$ cat src/rtl/fc_credit_limit_tracker_if.sv
// rtl/fc_credit_limit_tracker_if.sv - DLLP receive bus and InitFC transmit-request handshake
// Purpose: bundles the decoded-DLLP strobe bus from the data link layer with the
//          InitFC request/acknowledge handshake toward the DLLP transmitter.
// Signals: dllp_valid/dllp_type/dllp_vc/dllp_hdr_fc/dllp_data_fc  link layer -> tracker
//          tx_init_req/tx_init_type                               tracker -> transmitter
//          tx_init_ack                                            transmitter -> tracker
// Modports: master = link layer / transmitter side, slave = credit tracker side.
interface fc_credit_limit_tracker_if #(
  parameter int HDR_W = 8,
  parameter int DAT_W = 12
);
  logic             dllp_valid;
  logic [3:0]       dllp_type;
  logic [2:0]       dllp_vc;
  logic [HDR_W-1:0] dllp_hdr_fc;
  logic [DAT_W-1:0] dllp_data_fc;
  logic             tx_init_req;
  logic [3:0]       tx_init_type;
  logic             tx_init_ack;

  modport master (
    output dllp_valid, dllp_type, dllp_vc, dllp_hdr_fc, dllp_data_fc, tx_init_ack,
    input  tx_init_req, tx_init_type
  );

  modport slave (
    input  dllp_valid, dllp_type, dllp_vc, dllp_hdr_fc, dllp_data_fc, tx_init_ack,
    output tx_init_req, tx_init_type
  );
endinterface

$ cat src/rtl/fc_credit_limit_tracker.sv
// rtl/fc_credit_limit_tracker.sv - VC0 receive-side flow-control credit-limit tracker
// Purpose: decodes InitFC1/InitFC2/UpdateFC DLLPs, runs FC initialisation, holds the
//          six credit limits plus infinite-credit flags, and paces InitFC transmit requests.
// Ports: clk, rst (sync, active-high), link_up (DL_Up; low forces IDLE)
//        dl                      DLLP bus in, InitFC request/ack handshake (slave modport)
//        PH/NPH/CH_credit_limit  header credit limits
//        PD/NPD/CD_credit_limit  data credit limits
//        inf_flags               {CD,CH,NPD,NPH,PD,PH}, 1 = infinite
//        fc_init_done            registered, high in ACTIVE
//        fc_state                00 IDLE, 01 INIT1, 10 INIT2, 11 ACTIVE
//        protocol_err            one-cycle pulse on unexpected/malformed DLLP
module fc_credit_limit_tracker #(
  parameter int         HDR_W      = 8,
  parameter int         DAT_W      = 12,
  parameter logic [2:0] VC_ID      = 3'd0,
  parameter int         RESEND_CYC = 64
) (
  input  logic                      clk,
  input  logic                      rst,
  input  logic                      link_up,
  fc_credit_limit_tracker_if.slave  dl,
  output logic [HDR_W-1:0]          PH_credit_limit,
  output logic [HDR_W-1:0]          NPH_credit_limit,
  output logic [HDR_W-1:0]          CH_credit_limit,
  output logic [DAT_W-1:0]          PD_credit_limit,
  output logic [DAT_W-1:0]          NPD_credit_limit,
  output logic [DAT_W-1:0]          CD_credit_limit,
  output logic [5:0]                inf_flags,
  output logic                      fc_init_done,
  output logic [1:0]                fc_state,
  output logic                      protocol_err
);

  typedef enum logic [1:0] {
    ST_IDLE   = 2'b00,
    ST_INIT1  = 2'b01,
    ST_INIT2  = 2'b10,
    ST_ACTIVE = 2'b11
  } state_t;

  localparam int CNT_W = $clog2(RESEND_CYC);

  state_t           state, state_nxt;
  // Indexed by the low two bits of the DLLP type (P=0, NP=1, Cpl=2); slot 3 never written.
  logic [HDR_W-1:0] hdr_lim [4];
  logic [DAT_W-1:0] dat_lim [4];
  logic [3:0]       inf_hdr, inf_dat, recorded, rec_nxt;
  logic [1:0]       tx_cls;
  logic             tx_wait;
  logic [CNT_W-1:0] tx_cnt;

  // DLLP decode: type[3:2] selects the DLLP kind, type[1:0] the credit class.
  logic       acc, cls_ok, is_i1, is_i2, is_upd;
  logic [1:0] cls;
  assign acc    = dl.dllp_valid && (dl.dllp_vc == VC_ID);
  assign cls    = dl.dllp_type[1:0];
  assign cls_ok = (cls != 2'd3);
  assign is_i1  = acc && cls_ok && (dl.dllp_type[3:2] == 2'b01);
  assign is_i2  = acc && cls_ok && (dl.dllp_type[3:2] == 2'b11);
  assign is_upd = acc && cls_ok && (dl.dllp_type[3:2] == 2'b10);

  logic init_load, upd_apply, err_seq, err_inf;

  always_comb begin
    state_nxt = state;
    init_load = 1'b0;
    upd_apply = 1'b0;
    err_seq   = 1'b0;
    rec_nxt   = recorded;
    case (state)
      ST_IDLE:   if (link_up) state_nxt = ST_INIT1;
      ST_INIT1: begin
        init_load = (is_i1 || is_i2) && !recorded[cls];
        err_seq   = is_upd;
        rec_nxt   = recorded | (init_load ? (4'b0001 << cls) : 4'b0000);
        if (rec_nxt[2:0] == 3'b111) state_nxt = ST_INIT2;
      end
      ST_INIT2: begin
        upd_apply = is_upd;
        if (is_i2 || is_upd) state_nxt = ST_ACTIVE;
      end
      default:   upd_apply = is_upd;
    endcase
    // Loss of DL_Up wins over any DLLP arriving in the same cycle.
    if (!link_up) begin
      state_nxt = ST_IDLE;
      init_load = 1'b0;
      upd_apply = 1'b0;
      err_seq   = 1'b0;
    end
  end

  // Infinite fields must be advertised as zero; the other field is still applied.
  assign err_inf = upd_apply &&
                   ((inf_hdr[cls] && (dl.dllp_hdr_fc  != '0)) ||
                    (inf_dat[cls] && (dl.dllp_data_fc != '0)));

  always_ff @(posedge clk) begin
    if (rst) begin
      state        <= ST_IDLE;
      fc_init_done <= 1'b0;
      protocol_err <= 1'b0;
    end else begin
      state        <= state_nxt;
      fc_init_done <= (state_nxt == ST_ACTIVE);
      protocol_err <= err_seq || err_inf;
    end
  end

  always_ff @(posedge clk) begin
    if (rst || !link_up || (state == ST_IDLE)) begin
      for (int i = 0; i < 4; i++) begin
        hdr_lim[i] <= '0;
        dat_lim[i] <= '0;
      end
      inf_hdr  <= '0;
      inf_dat  <= '0;
      recorded <= '0;
    end else if (init_load) begin
      hdr_lim[cls]  <= dl.dllp_hdr_fc;
      dat_lim[cls]  <= dl.dllp_data_fc;
      inf_hdr[cls]  <= (dl.dllp_hdr_fc == '0);
      inf_dat[cls]  <= (dl.dllp_data_fc == '0);
      recorded[cls] <= 1'b1;
    end else if (upd_apply) begin
      if (!inf_hdr[cls]) hdr_lim[cls] <= dl.dllp_hdr_fc;
      if (!inf_dat[cls]) dat_lim[cls] <= dl.dllp_data_fc;
    end
  end

  // InitFC pacing: P, NP, Cpl each held until acked, then RESEND_CYC quiet cycles.
  // Any state change (including INIT1->INIT2) restarts the round at P.
  always_ff @(posedge clk) begin
    if (rst || (state_nxt != state) ||
        !((state_nxt == ST_INIT1) || (state_nxt == ST_INIT2))) begin
      tx_cls  <= 2'd0;
      tx_wait <= 1'b0;
      tx_cnt  <= '0;
    end else if (tx_wait) begin
      if (tx_cnt == CNT_W'(RESEND_CYC - 1)) begin
        tx_wait <= 1'b0;
        tx_cnt  <= '0;
      end else begin
        tx_cnt <= tx_cnt + 1'b1;
      end
    end else if (dl.tx_init_ack) begin
      if (tx_cls == 2'd2) begin
        tx_cls  <= 2'd0;
        tx_wait <= 1'b1;
      end else begin
        tx_cls <= tx_cls + 2'd1;
      end
    end
  end

  assign dl.tx_init_req  = ((state == ST_INIT1) || (state == ST_INIT2)) && !tx_wait;
  assign dl.tx_init_type = dl.tx_init_req ?
                           {((state == ST_INIT2) ? 2'b11 : 2'b01), tx_cls} : 4'h0;

  assign fc_state         = state;
  assign PH_credit_limit  = hdr_lim[0];
  assign NPH_credit_limit = hdr_lim[1];
  assign CH_credit_limit  = hdr_lim[2];
  assign PD_credit_limit  = dat_lim[0];
  assign NPD_credit_limit = dat_lim[1];
  assign CD_credit_limit  = dat_lim[2];
  assign inf_flags        = {inf_dat[2], inf_hdr[2], inf_dat[1], inf_hdr[1],
                             inf_dat[0], inf_hdr[0]};

endmodule

$ cat src/flat_wrapper.sv
// flat-port wrapper written by rule: the top's interface ports become plain ports
module fc_credit_limit_tracker_flat 
#(
  parameter int         HDR_W      = 8,
  parameter int         DAT_W      = 12,
  parameter logic [2:0] VC_ID      = 3'd0,
  parameter int         RESEND_CYC = 64
)
  (clk, rst, link_up, PH_credit_limit, NPH_credit_limit, CH_credit_limit, PD_credit_limit, NPD_credit_limit, CD_credit_limit, inf_flags, fc_init_done, fc_state, protocol_err, dl_dllp_valid, dl_dllp_type, dl_dllp_vc, dl_dllp_hdr_fc, dl_dllp_data_fc, dl_tx_init_ack, dl_tx_init_req, dl_tx_init_type);
  fc_credit_limit_tracker_if #(.HDR_W(HDR_W), .DAT_W(DAT_W)) dl_i ();
  input  logic clk;
  input  logic rst;
  input  logic link_up;
  output logic [HDR_W-1:0] PH_credit_limit;
  output logic [HDR_W-1:0] NPH_credit_limit;
  output logic [HDR_W-1:0] CH_credit_limit;
  output logic [DAT_W-1:0] PD_credit_limit;
  output logic [DAT_W-1:0] NPD_credit_limit;
  output logic [DAT_W-1:0] CD_credit_limit;
  output logic [5:0] inf_flags;
  output logic fc_init_done;
  output logic [1:0] fc_state;
  output logic protocol_err;
  input wire logic [$bits(dl_i.dllp_valid)-1:0] dl_dllp_valid;
  input wire logic [$bits(dl_i.dllp_type)-1:0] dl_dllp_type;
  input wire logic [$bits(dl_i.dllp_vc)-1:0] dl_dllp_vc;
  input wire logic [$bits(dl_i.dllp_hdr_fc)-1:0] dl_dllp_hdr_fc;
  input wire logic [$bits(dl_i.dllp_data_fc)-1:0] dl_dllp_data_fc;
  input wire logic [$bits(dl_i.tx_init_ack)-1:0] dl_tx_init_ack;
  output wire logic [$bits(dl_i.tx_init_req)-1:0] dl_tx_init_req;
  output wire logic [$bits(dl_i.tx_init_type)-1:0] dl_tx_init_type;
  assign dl_i.dllp_valid = dl_dllp_valid;
  assign dl_i.dllp_type = dl_dllp_type;
  assign dl_i.dllp_vc = dl_dllp_vc;
  assign dl_i.dllp_hdr_fc = dl_dllp_hdr_fc;
  assign dl_i.dllp_data_fc = dl_dllp_data_fc;
  assign dl_i.tx_init_ack = dl_tx_init_ack;
  assign dl_tx_init_req = dl_i.tx_init_req;
  assign dl_tx_init_type = dl_i.tx_init_type;
  fc_credit_limit_tracker #(.HDR_W(HDR_W), .DAT_W(DAT_W), .VC_ID(VC_ID), .RESEND_CYC(RESEND_CYC)) u_core (.clk(clk), .rst(rst), .link_up(link_up), .dl(dl_i), .PH_credit_limit(PH_credit_limit), .NPH_credit_limit(NPH_credit_limit), .CH_credit_limit(CH_credit_limit), .PD_credit_limit(PD_credit_limit), .NPD_credit_limit(NPD_credit_limit), .CD_credit_limit(CD_credit_limit), .inf_flags(inf_flags), .fc_init_done(fc_init_done), .fc_state(fc_state), .protocol_err(protocol_err));
endmodule
$ cat config.mk
export PLATFORM = asap7
export DESIGN_NAME = fc_credit_limit_tracker_flat
export DESIGN_NICKNAME = d
export VERILOG_FILES = /design/src/rtl/fc_credit_limit_tracker_if.sv /design/src/rtl/fc_credit_limit_tracker.sv /design/src/flat_wrapper.sv
export SDC_FILE = /design/constraint.sdc
export NUM_CORES = 1
export LEC_CHECK = 0
export ABC_CLOCK_PERIOD_IN_PS = 410
export BUFFER_PORTS_ARGS = -buffer_cell BUFx4_ASAP7_75t_R
export CORE_MARGIN = 1
export CORE_UTILIZATION = 50
export CORNER = TC
export CTS_BUF_LIST = BUFx2_ASAP7_75t_R
export DETAILED_ROUTE_END_ITERATION = 16
export GPL_TIMING_DRIVEN = 1
export PLACE_DENSITY = 0.75
export SLEW_MARGIN = 20
export SYNTH_ARGS = -nofsm -noshare
export SYNTH_HDL_FRONTEND = slang
export SYNTH_SLANG_ARGS = --single-unit
$ cat constraint.sdc
# times in ps, capacitances in fF
create_clock -name clk -period 410 [get_ports clk]
set_input_delay 82 -clock clk [delete_from_list [all_inputs] [get_ports clk]]
set_output_delay 82 -clock clk [all_outputs]
set_load 1 [all_outputs]
After elaboration in Yosys (flattened, before gate mapping):

Memories as Yosys holds them, arrays and structs flattened.
Cells that the tools add are included.

* bits in writable memories: 80
* memories: 2
* register bits after elaboration: 25
* word-level logic and storage cells: 121
* input port bits: 32
* output and inout bits: 75

* mux-type cells: 52
* bitwise logic cells: 5
* equality and inequality tests: 13
* shifts and indexed selects: 1
* add/subtract/negate cells: 2
* reduce and logical (&&, ||, !) cells: 35
* magnitude comparators: 2

Memories
* u_core.dat_lim: words 4, width 12, rd ports 3, clocked after memory_dff 0, wr ports 4, line fc_credit_limit_tracker.sv:46 `logic [DAT_W-1:0] dat_lim [4];`
* u_core.hdr_lim: words 4, width 8, rd ports 3, clocked after memory_dff 0, wr ports 4, line fc_credit_limit_tracker.sv:45 `logic [HDR_W-1:0] hdr_lim [4];`

Operator list (count)
* $mux W1: 31
* $mux W12: 2
* $mux W8: 2
* $mux W2: 7
* $eq A2 B2 Y1 const B: 6
* $logic_not A12 Y1: 1
* $reduce_bool A12 Y1: 1
* $reduce_or A12 Y1: 1
* $logic_and A1 B1 Y1: 11
* $logic_or A1 B1 Y1: 10
* $bwmux W4: 2
* $logic_not A8 Y1: 1
* $reduce_bool A8 Y1: 1
* $reduce_or A8 Y1: 1
* $add A6 B1 Y6 const B: 1
* $bmux W1 S2: 3
* $eq A2 B1 Y1 const B: 3
* $eq A6 B6 Y1 const B: 1
* $mux W6: 1
* $pmux W2 S3: 1
* $logic_not A1 Y1: 4
* $mux W4: 1
* $or A4 B4 Y4: 1
* $eq A3 B3 Y1 const B: 1
* other kinds (15): 16

Longest topological paths before layout:

Gate-level depths: netlist of run 1.

* depth in word-level cells: 16
* depth in mapped cells: 10
* depth with buffers taken out: 6

Least setup slack after synthesis of run 1:

OpenSTA, ideal clock, no wires.

* path kind: input -> register
* from: input port dl_dllp_type[1]
* to: memory u_core.dat_lim[1][10]
* slack: 43.3 ps
* stages: 10
* arrival time: 346.9 ps
* buffers on the path: 4
* data required time: 390.2 ps
* library setup time: 19.8 ps
* cell sequence: BUFx6f AND2x4 OR5x1 OR5x1 BUFx6f OA21x2 BUFx12f NOR2x1 BUFx3 AO21x1

RTL lines
* start, declared: line flat_wrapper.sv:25 `input wire logic [$bits(dl_i.dllp_type)-1:0] dl_dllp_type;`
* end, declared: line fc_credit_limit_tracker.sv:46

==> summary.txt, run 1 <==
CTS tree -> built
Seq/Total Area, Yosys -> 0.4534
Die Y -> 12.33 um
total CTS buffers -> 9
CP startpoint kind -> flip-flop
IO Pins -> 107
commonest cells after routing, fill and taps aside -> 106 x BUFx4, 84 x INVx1, 83 x DFFHQNx1
Synthesis Warnings -> 1
clock root buffer -> BUFx2
vias in the first global route -> 3834
Avg WL per Cell -> 1.939 um
ANT nets after route -> 0
Core Footprint -> 102.5 sq um
commonest non-fill, non-tap cell in the layout -> BUFx4
Mapped Cells -> 408
R2R setup slack -> 72 ps
via count -> 4010
Peak VDD IR -> 2.812 mV
critical path startpoint -> u_core.fc_state[1]$_SDFF_PP0_
fmax -> 2957 MHz
clock sink count -> 83
complex-gate fraction of the synthesized area -> 0.2824
fin. max-slew vios -> 0
crit path max fanout -> 18
via/cell ratio -> 6.843
All-Layer GR Usage -> 0.09334
Hold Path Stages -> 2
Inst Count DP -> 570
final setup fails -> 0
unrepaired setup endpoints after global routing -> false
Initial DRC Count -> 61
Yosys top cell by area -> DFFHQNx1
RR Endpoint -> u_core.dat_lim[1][0]$_SDFFCE_PN0P_
main combinational cell family by area after synthesis -> compound AO/OA/AOI/OAI gates
H-tree levels -> 3
final net count -> 539
register bit count reported by yosys -> 83
worst-margin pin slew -> 99.77 ps
top cells by area, synth -> DFFHQNx1 45%, OA211x2 12%, INVx1 6.9%, AO21x1 6.4%, AO22x1 3.9%
Layout Cells excl Fill -> 586
first-pass GRT wire length -> 1835 um
hpwl dp -> 850.4 um
Clock Tree Buf Depth -> 2
post-synthesis adder-cell area fraction -> 0
min-delay src -> link_up
Synth Cell Area -> 53.38 sq um
Fillers -> 569
Die Wd -> 12.33 um
Crit Path Class -> reg -> reg
Skew-Pair Late Insertion Delay -> 67 ps
Synth top area share -> 0.4534
status -> finished, final reports clean
die area -> 152.1 sq um
Placer Congestion -> 0.5468
worst path required time -> 466 ps
syn nets -> 440
Initial Utilization -> 0.5208
CP Capture Type -> flip-flop
IO Port Bufs -> 106
unique cell type count in the Yosys netlist -> 36
layout cell share with drive strength beyond 1 -> 0.4336
DRC Markers -> 0
max cap viols -> 0
synth-to-layout area growth -> 22.73%
# diodes -> 0
setup total negative slack -> 0 ps
Worst slew margin -> 0.6882
cts hold-fix bufs -> 0
cells resized by post-CTS repair -> 0
simple-gate portion of the synthesized area -> 0.1344
Final Hold Viols -> 0
Setup Buffers After CTS -> 0
largest net degree at the start of global routing -> 39
xor-xnor portion of the synthesized cell area -> 0.009014
Leak -> 70.73 nW
final period utilization -> 0.8249
Pre-Repair DR Iteration Count -> 4
row count -> 37
Reg2Reg Depth -> 6
Pwr Density -> 5721 nW/um^2
drt total wl -> 1136 um
Clock Skews -> 6.591 ps
GRT overflow -> 0
synthesized area per cell -> 0.1308 sq um
worst min-delay path class -> in -> reg
clock transition at the registers of the reported paths -> 40 ps
RR Startpoint -> u_core.fc_state[1]$_SDFF_PP0_
final period demand of the worst path -> 338.2 ps
worst-case hold path end point -> u_core.fc_state[0]$_SDFF_PP0_
CP Data Arrival Time -> 394 ps
power breakdown:
part | internal (mW) | switching, mW | total (mW)
sequential | 0.237 | 0.000308 | 0.238
clock | 0.0295 | 0.0831 | 0.113
combinational | 0.0115 | 0.0130 | 0.0246
worst max path at each step:
stage / endpoint / depth (start not counted)
final: u_core.dat_lim[1][0]$_SDFFCE_PN0P_ / 6
after global routing: u_core.dat_lim[1][0]$_SDFFCE_PN0P_ / 6
after CTS: u_core.dat_lim[1][0]$_SDFFCE_PN0P_ / 6
after detailed placement: u_core.dat_lim[1][0]$_SDFFCE_PN0P_ / 7
after global placement: u_core.dat_lim[1][0]$_SDFFCE_PN0P_ / 7
after floorplan: u_core.dat_lim[1][10]$_SDFFCE_PN0P_ / 10
state kept, by name, summed over array words and instances, names as in the netlist:
register	count
u_core.dat_lim	36
u_core.fc_init_done	1
u_core.fc_state	2
u_core.hdr_lim	24
u_core.inf_dat	3
u_core.inf_hdr	3
u_core.protocol_err	1
u_core.recorded	4
u_core.tx_cls	2
u_core.tx_cnt	6
u_core.tx_wait	1
cell usage after synthesis (all sizes together):
cell type,number
AND2,9
AND3,9
AND4,5
AND5,1
AO21,49
AO22,16
AO221,1
AOI21,4
AOI211,1
AOI221,1
BUF,25
DFFHQN,83
INV,85
NAND2,15
NAND3,1
NOR2,9
NOR3,1
OA21,8
OA211,53
OA22,1
OAI21,1
OAI22,2
OR2,6
OR3,9
OR4,5
OR5,5
XOR2,3
final cells by class:
class,instances,area (sq um),area share
Sequential cell,83,24.20,0.3695
Tap cell,74,2.158,0.03294
Timing Repair Buffer,113,11.55,0.1763
Multi-Input combinational cell,215,22.73,0.3470
Clock buffer,10,0.7290,0.01113
Inverter,85,3.732,0.05698
Clock inverter,6,0.4082,0.006232
metrics by stage:
step                        util  instance area (sq um)  total power, mW  worst slack (ps)  hold slack (ps)
after floorplan                -                  53.38           0.2615             43.26            55.15
after detailed placement  0.6280                  64.37           0.2733             4.116            58.37
final                     0.6391                  65.51           0.3748             71.78            34.89
after global routing      0.6391                  65.51           0.3848             60.14            29.31
after global placement    0.6280                  64.37           0.2731             8.703            58.63
after CTS                 0.6391                  65.51           0.3748             72.96            33.35
cell families after synthesis:
family | after synthesis
AO/OA/AOI/OAI | 137
XOR/XNOR | 3
buffers and inverters | 110
flip-flops | 83
AND/OR/NAND/NOR | 75
metal layers:
layer	share of wire	global-route usage	wire length (um)
M2	0.38	0.2115	429
M3	0.47	0.1780	530
M4	0.11	0.03465	121
M5	0.045	0.03472	51
M6	0.0026	0	3
M7	0	0	0
critical path: stages, from the launching register on:
cell and delay (ps):
DFFHQNx1 79, INVx2 21, OR3x1 30, OR5x1 51, OA21x2 43, NOR2x1 61, AO21x2 37
No activity file was read; power rests on OpenSTA's default activity.
==> run 2, diff against run 1 <==
- ABC_CLOCK_PERIOD_IN_PS: 410 -> 280
- PLACE_DENSITY: 0.75 -> 0.78
- clock period: 410 -> 280 ps (I/O delays scaled with it)
==> summary.txt, run 2 (synthesis gave the netlist of run 1 again) <==
status -> complete, but fails checks
failing checks -> setup timing
# diodes -> 0 (unchanged)
CTS tree -> built
commonest cells after routing, fill and taps aside -> 101 x BUFx4, 83 x DFFHQNx1, 82 x INVx1
Setup crit end -> dl_tx_init_type[1]
final net count -> 574 (+6.5%)
Skew-Pair Late Insertion Delay -> 68 ps (about the same)
worst min-delay path class -> in -> reg
clock root buffer -> BUFx2
sw power -> 0.1537 mW (+60%)
Reg power frac -> 0.611 (-0.023)
drt total wl -> 1218 um (+7.2%)
Die Wd -> 12.33 um (unchanged)
CP startpoint kind -> flip-flop
layout cell share with drive strength beyond 1 -> 0.5064 (+0.07280)
via/cell ratio -> 6.924 (+1.2%)
R2R setup slack -> -15 ps (-87 ps)
Top Registers -> u_core.dat_lim x36, u_core.hdr_lim x24, u_core.tx_cnt x6
Avg WL per Cell -> 1.961 um (+1.2%)
Inst Count DP -> 596 (+4.6%)
Final Cell Area -> 70.73 sq um (+8.0%)
All-Layer GR Usage -> 0.09738 (+0.004038)
Pre-Repair DR Iteration Count -> 4 (unchanged)
RR Endpoint -> u_core.dat_lim[1][8]$_SDFFCE_PN0P_
IO Port Bufs -> 106 (unchanged)
Leak -> 79.78 nW (+13%)
max reg flops -> 36 (unchanged)
RR Startpoint -> u_core.fc_state[1]$_SDFF_PP0_
placed inst area -> 67.17 sq um (+4.3%)
Pwr Density -> 8037 nW/um^2 (+40%)
unrepaired setup endpoints after global routing -> true
GRT overflow -> 0 (unchanged)
largest net degree at the start of global routing -> 43 (+10%)
final period demand of the worst path -> 295.1 ps
Int Power -> 0.4146 mW (+49%)
clock sink count -> 83 (unchanged)
clock transition at the registers of the reported paths -> 45 ps (+5 ps)
vias in the first global route -> 4062 (+5.9%)
Worst slew margin -> 0.7664 (+0.07814)
Placer Congestion -> 0.5642 (+3.2%)
Final Hold Viols -> 0 (unchanged)
critical path startpoint -> u_core.fc_state[1]$_SDFF_PP0_
total CTS buffers -> 9 (unchanged)
switching part of the total -> 0.2705 (+0.01334)
H-tree levels -> 3 (unchanged)
Die Y -> 12.33 um (unchanged)
row count -> 37 (unchanged)
worst path required time -> 224 ps (-242 ps)
IO Pins -> 107 (unchanged)
Core Footprint -> 102.5 sq um (unchanged)
worst-margin pin slew -> 74.76 ps (-25.00 ps)
combinational share of power -> 0.076 (+0.010)
Clock Tree Buf Depth -> 2 (unchanged)
clock share of power -> 0.312 (+0.012)
synth-to-layout area growth -> 32.51%
Largest Register -> u_core.dat_lim
Initial Utilization -> 0.5208 (unchanged)
CP Data Arrival Time -> 239 ps (-155 ps)
crit path max fanout -> 3 (-15)
via count -> 4300 (+7.2%)
die area -> 152.1 sq um (unchanged)
hpwl dp -> 910.7 um (+7.1%)
Clock Skews -> 6.571 ps (-0.01992 ps)
commonest non-fill, non-tap cell in the layout -> BUFx4
ANT nets after route -> 0 (unchanged)
first-pass GRT wire length -> 1915 um (+4.4%)
Reg2Reg Depth -> 8 (+2)
Peak VDD IR -> 3.940 mV (+40%)
fin. max-slew vios -> 0 (unchanged)
final period utilization -> 1.054
max cap viols -> 0 (unchanged)
fmax -> 3389 MHz
Initial DRC Count -> 135 (+120%)
final setup fails -> 66 (+66)
DRC Markers -> 0 (unchanged)
CP Capture Type -> output pin
Crit Path Class -> reg -> out
Worst Slack Setup Final -> -15.11 ps (-86.89 ps)
Layout Cells excl Fill -> 621 (+6.0%)
## run 2: cell count changes in the layout (fill, tap and decap cells not counted), sizes merged
| cell | change |
|---|---|
| BUF | +30 |
| CKINVDC | +1 |
| NOR2 | +3 |
| OA21 | +1 |
## run 2: how the worst min path moves through the flow
| stage | start | to | slack, ps | depth (start not counted) |
|---|---|---|---|---|
| 5_1_grt | dl_dllp_data_fc[6] | u_core.dat_lim[0][6]$_SDFFCE_PN0P_ | 4 | 2 |
| 3_5_place_dp | u_core.recorded[0]$_SDFFE_PP0P_ | u_core.recorded[0]$_SDFFE_PP0P_ | 62 | 1 |
| 6_report | dl_dllp_data_fc[6] | u_core.dat_lim[0][6]$_SDFFCE_PN0P_ | 10 | 2 |
| 3_3_place_gp | u_core.recorded[0]$_SDFFE_PP0P_ | u_core.recorded[0]$_SDFFE_PP0P_ | 61 | 1 |
| 2_1_floorplan | u_core.recorded[3]$_SDFFE_PP0P_ | u_core.recorded[3]$_SDFFE_PP0P_ | 55 | 1 |
| 4_1_cts | dl_dllp_hdr_fc[4] | u_core.hdr_lim[1][4]$_SDFFCE_PN0P_ | 9 | 2 |
## run 2: routing by layer
layer	track usage	part of all wire	wire, um
M7	0	0	0
M6	0	0	0
M5	0.04019	0.053	64
M4	0.02989	0.11	139
M3	0.1814	0.45	544
M2	0.2280	0.39	469
## run 2: worst max-delay path, cell delays in order, from the launching register on
cell,delay [ps]
DFFHQNx1,63
BUFx3,25
XOR2x2,37
AND3x1,28
BUFx4f,19
## run 2: timing repair
action / in CTS / in global routing
resized for setup: 17 / 16
pin swaps: 21 / 18
cloned: 5 / 0
hold buffers: 0 / 0
setup buffers: 3 / 1
endpoints found under the setup margin: 68 / 72
## run 2: cell type report
class,instances,area (sq um)
Clock buffer,9,0.6561
Clock inverter,7,0.8311
Fill cell,560,31.77
Inverter,85,3.762
Multi-Input combinational cell,219,24.17
Sequential cell,83,24.20
Tap cell,74,2.158
Timing Repair Buffer,144,14.94
## run 2: through the flow
stage	hold slack (ps)	power [mW]	TNS, ps	util	setup WS (ps)
2_1_floorplan	55.15	0.3836	-2322	-	-51.62
3_3_place_gp	61.00	0.4051	-3633	0.6553	-52.24
3_5_place_dp	61.73	0.4055	-3853	0.6553	-57.38
4_1_cts	8.771	0.5679	-588.5	0.6849	-15.16
5_1_grt	4.451	0.5820	-1142	0.6900	-26.47
6_report	10.02	0.5685	-710.8	0.6900	-15.11
## run 2: power groups by stage
stage | logic, mW | registers (mW) | clock network (mW)
after floorplan | 0.0193 | 0.364 | 0
after global placement | 0.0411 | 0.364 | 0
after detailed placement | 0.0414 | 0.364 | 0
after CTS | 0.0426 | 0.348 | 0.178
after global routing | 0.0452 | 0.348 | 0.189
final | 0.0434 | 0.348 | 0.178
==> run 3, diff against run 2 <==
- ABC_CLOCK_PERIOD_IN_PS: 280 -> 250
- PLACE_DENSITY: 0.78 -> 0.81
- clock period: 280 -> 250 ps (I/O delays scaled with it)
==> summary.txt, run 3 (synthesis gave the netlist of run 1 again) <==
clock transition at the registers of the reported paths -> 45 ps (about the same)
RR Startpoint -> u_core.fc_state[1]$_SDFF_PP0_
layout cell share with drive strength beyond 1 -> 0.5391 (+0.03273)
Pwr Density -> 8774 nW/um^2 (+9.2%)
Tot Pwr -> 0.6445 mW (+13%)
CP startpoint kind -> flip-flop
vias in the first global route -> 4215 (+3.8%)
Avg WL per Cell -> 1.923 um (-2.0%)
final net count -> 602 (+4.9%)
final period demand of the worst path -> 295.2 ps
commonest non-fill, non-tap cell in the layout -> BUFx4
Placer Congestion -> 0.6084 (+7.8%)
CP Data Arrival Time -> 364 ps (+125 ps)
max reg flops -> 36 (unchanged)
All-Layer GR Usage -> 0.1002 (+0.002815)
Top Registers -> u_core.dat_lim x36, u_core.hdr_lim x24, u_core.tx_cnt x6
final setup fails -> 85 (+29%)
Die Wd -> 12.33 um (unchanged)
via count -> 4366 (+1.5%)
Core Footprint -> 102.5 sq um (unchanged)
IO Port Bufs -> 106 (unchanged)
drt total wl -> 1248 um (+2.5%)
critical path startpoint -> u_core.fc_state[1]$_SDFF_PP0_
R2R setup slack -> -45 ps (-30 ps)
die area -> 152.1 sq um (unchanged)
Final Hold Viols -> 0 (unchanged)
DRC Markers -> 0 (unchanged)
clock sink count -> 83 (unchanged)
Skew-Pair Late Insertion Delay -> 68 ps (about the same)
fmax -> 3388 MHz
IO Pins -> 107 (unchanged)
WHS -> 7.756 ps (-2.268 ps)
unrepaired setup endpoints after global routing -> true
Reg2Reg Depth -> 7 (-1)
worst min-delay path class -> in -> reg
Peak VDD IR -> 5.787 mV (+47%)
Die Y -> 12.33 um (unchanged)
Leak -> 85.60 nW (+7.3%)
Largest Register -> u_core.dat_lim
pre-CTS setup slack -> -85.31 ps (-27.93 ps)
final period utilization -> 1.181
worst path required time -> 319 ps (+95 ps)
GRT overflow -> 0 (unchanged)
RR Endpoint -> u_core.dat_lim[2][8]$_SDFFCE_PN0P_
max cap viols -> 0 (unchanged)
Initial Utilization -> 0.5208 (unchanged)
CTS tree -> built
crit path max fanout -> 8 (+5)
Clock Skews -> 7.223 ps (+0.6518 ps)
clock root buffer -> BUFx2
largest net degree at the start of global routing -> 24 (-44%)
Final Cell Area -> 73.45 sq um (+3.9%)
first-pass GRT wire length -> 1983 um (+3.6%)
# diodes -> 0 (unchanged)
row count -> 37 (unchanged)
Initial DRC Count -> 118 (-13%)
Crit Path Class -> reg -> reg
via/cell ratio -> 6.727 (-2.8%)
H-tree levels -> 3 (unchanged)
failing checks -> setup timing
CP Capture Type -> flip-flop
worst-margin pin slew -> 69.59 ps (-5.170 ps)
status -> complete, but fails checks
synth-to-layout area growth -> 37.61%
Worst slew margin -> 0.7825 (+0.01616)
final core utilization -> 0.7166 (+0.02660)
commonest cells after routing, fill and taps aside -> 101 x BUFx4, 83 x DFFHQNx1, 81 x INVx1
Setup crit end -> u_core.dat_lim[2][8]$_SDFFCE_PN0P_
placed inst area -> 68.77 sq um (+2.4%)
fin. max-slew vios -> 0 (unchanged)
Worst Slack Setup Final -> -45.20 ps (-30.09 ps)
ANT nets after route -> 0 (unchanged)
Pre-Repair DR Iteration Count -> 4 (unchanged)
total CTS buffers -> 9 (unchanged)
Clock Tree Buf Depth -> 2 (unchanged)
hpwl dp -> 927.9 um (+1.9%)
[run 3: cell count changes in the layout (fill, tap and decap cells not counted), moves of 3 or more]
cell	previous run	this run
BUFx3	28	43
BUFx6f	10	16
BUFx2	9	14
AO22x2	7	12
AO22x1	9	4
INVx5	0	3
[run 3: worst min-delay path by stage]
stage                                             startpoint                            endpoint  cells after the start
final                                     dl_dllp_data_fc[0]  u_core.dat_lim[2][0]$_SDFFCE_PN0P_                      2
after global routing                      dl_dllp_data_fc[3]  u_core.dat_lim[1][3]$_SDFFCE_PN0P_                      2
after CTS                                  dl_dllp_hdr_fc[3]  u_core.hdr_lim[1][3]$_SDFFCE_PN0P_                      2
after detailed placement  u_core.hdr_lim[0][5]$_SDFFCE_PN0P_  u_core.hdr_lim[0][5]$_SDFFCE_PN0P_                      2
after global placement    u_core.hdr_lim[0][2]$_SDFFCE_PN0P_  u_core.hdr_lim[0][2]$_SDFFCE_PN0P_                      2
after floorplan                                      link_up       u_core.fc_state[0]$_SDFF_PP0_                      1
[run 3: layer usage]
metal / vias to the layer above / GRT usage / wire length [um]
M4: 68 / 0.02618 / 113
M7: - / 0 / 0
M1: 1720 / - / -
M3: 295 / 0.1944 / 583
M2: 2283 / 0.2313 / 488
M5: 0 / 0.03882 / 61
M6: 0 / 0 / 0
[run 3: final cells by class]
cell class	count	area, sq um
inverters	85	3.791
repair buffers	171	17.61
well taps	74	2.158
multi-input cells	220	24.39
clock buffers	9	0.6561
fillers	532	29.04
flip-flops and latches	83	24.20
clock inverters	7	0.6415
[run 3: critical path: stages, from the launching register on]
cell,delay (ps)
DFFHQNx1,67
INVx2,13
OR3x1,29
OR5x1,53
OA21x2,42
BUFx6f,32
OA211x2,32
AO21x2,26
[run 3: report_power, final]
group	switching, mW	internal (mW)	total, mW
logic	0.0258	0.0285	0.0543
clock network	0.149	0.0519	0.201
registers	0.000251	0.389	0.389
total	0.175	0.469	0.644
[run 3: repair_timing]
| action | CTS | global route |
|---|---|---|
| endpoints found under the hold margin | 0 | 11 |
| gates cloned | 9 | 1 |
| gates resized for setup | 32 | 19 |
| hold buffers | 0 | 5 |
| setup endpoints to repair | 76 | 86 |
| pin swaps | 27 | 21 |
| setup buffers | 4 | 1 |
[run 3: per-stage QoR]
step	instances	setup TNS [ps]
2_1_floorplan	408	-4156
3_3_place_gp	613	-5589
3_5_place_dp	613	-5959
4_1_cts	642	-2638
5_1_grt	649	-3501
6_report	649	-2930
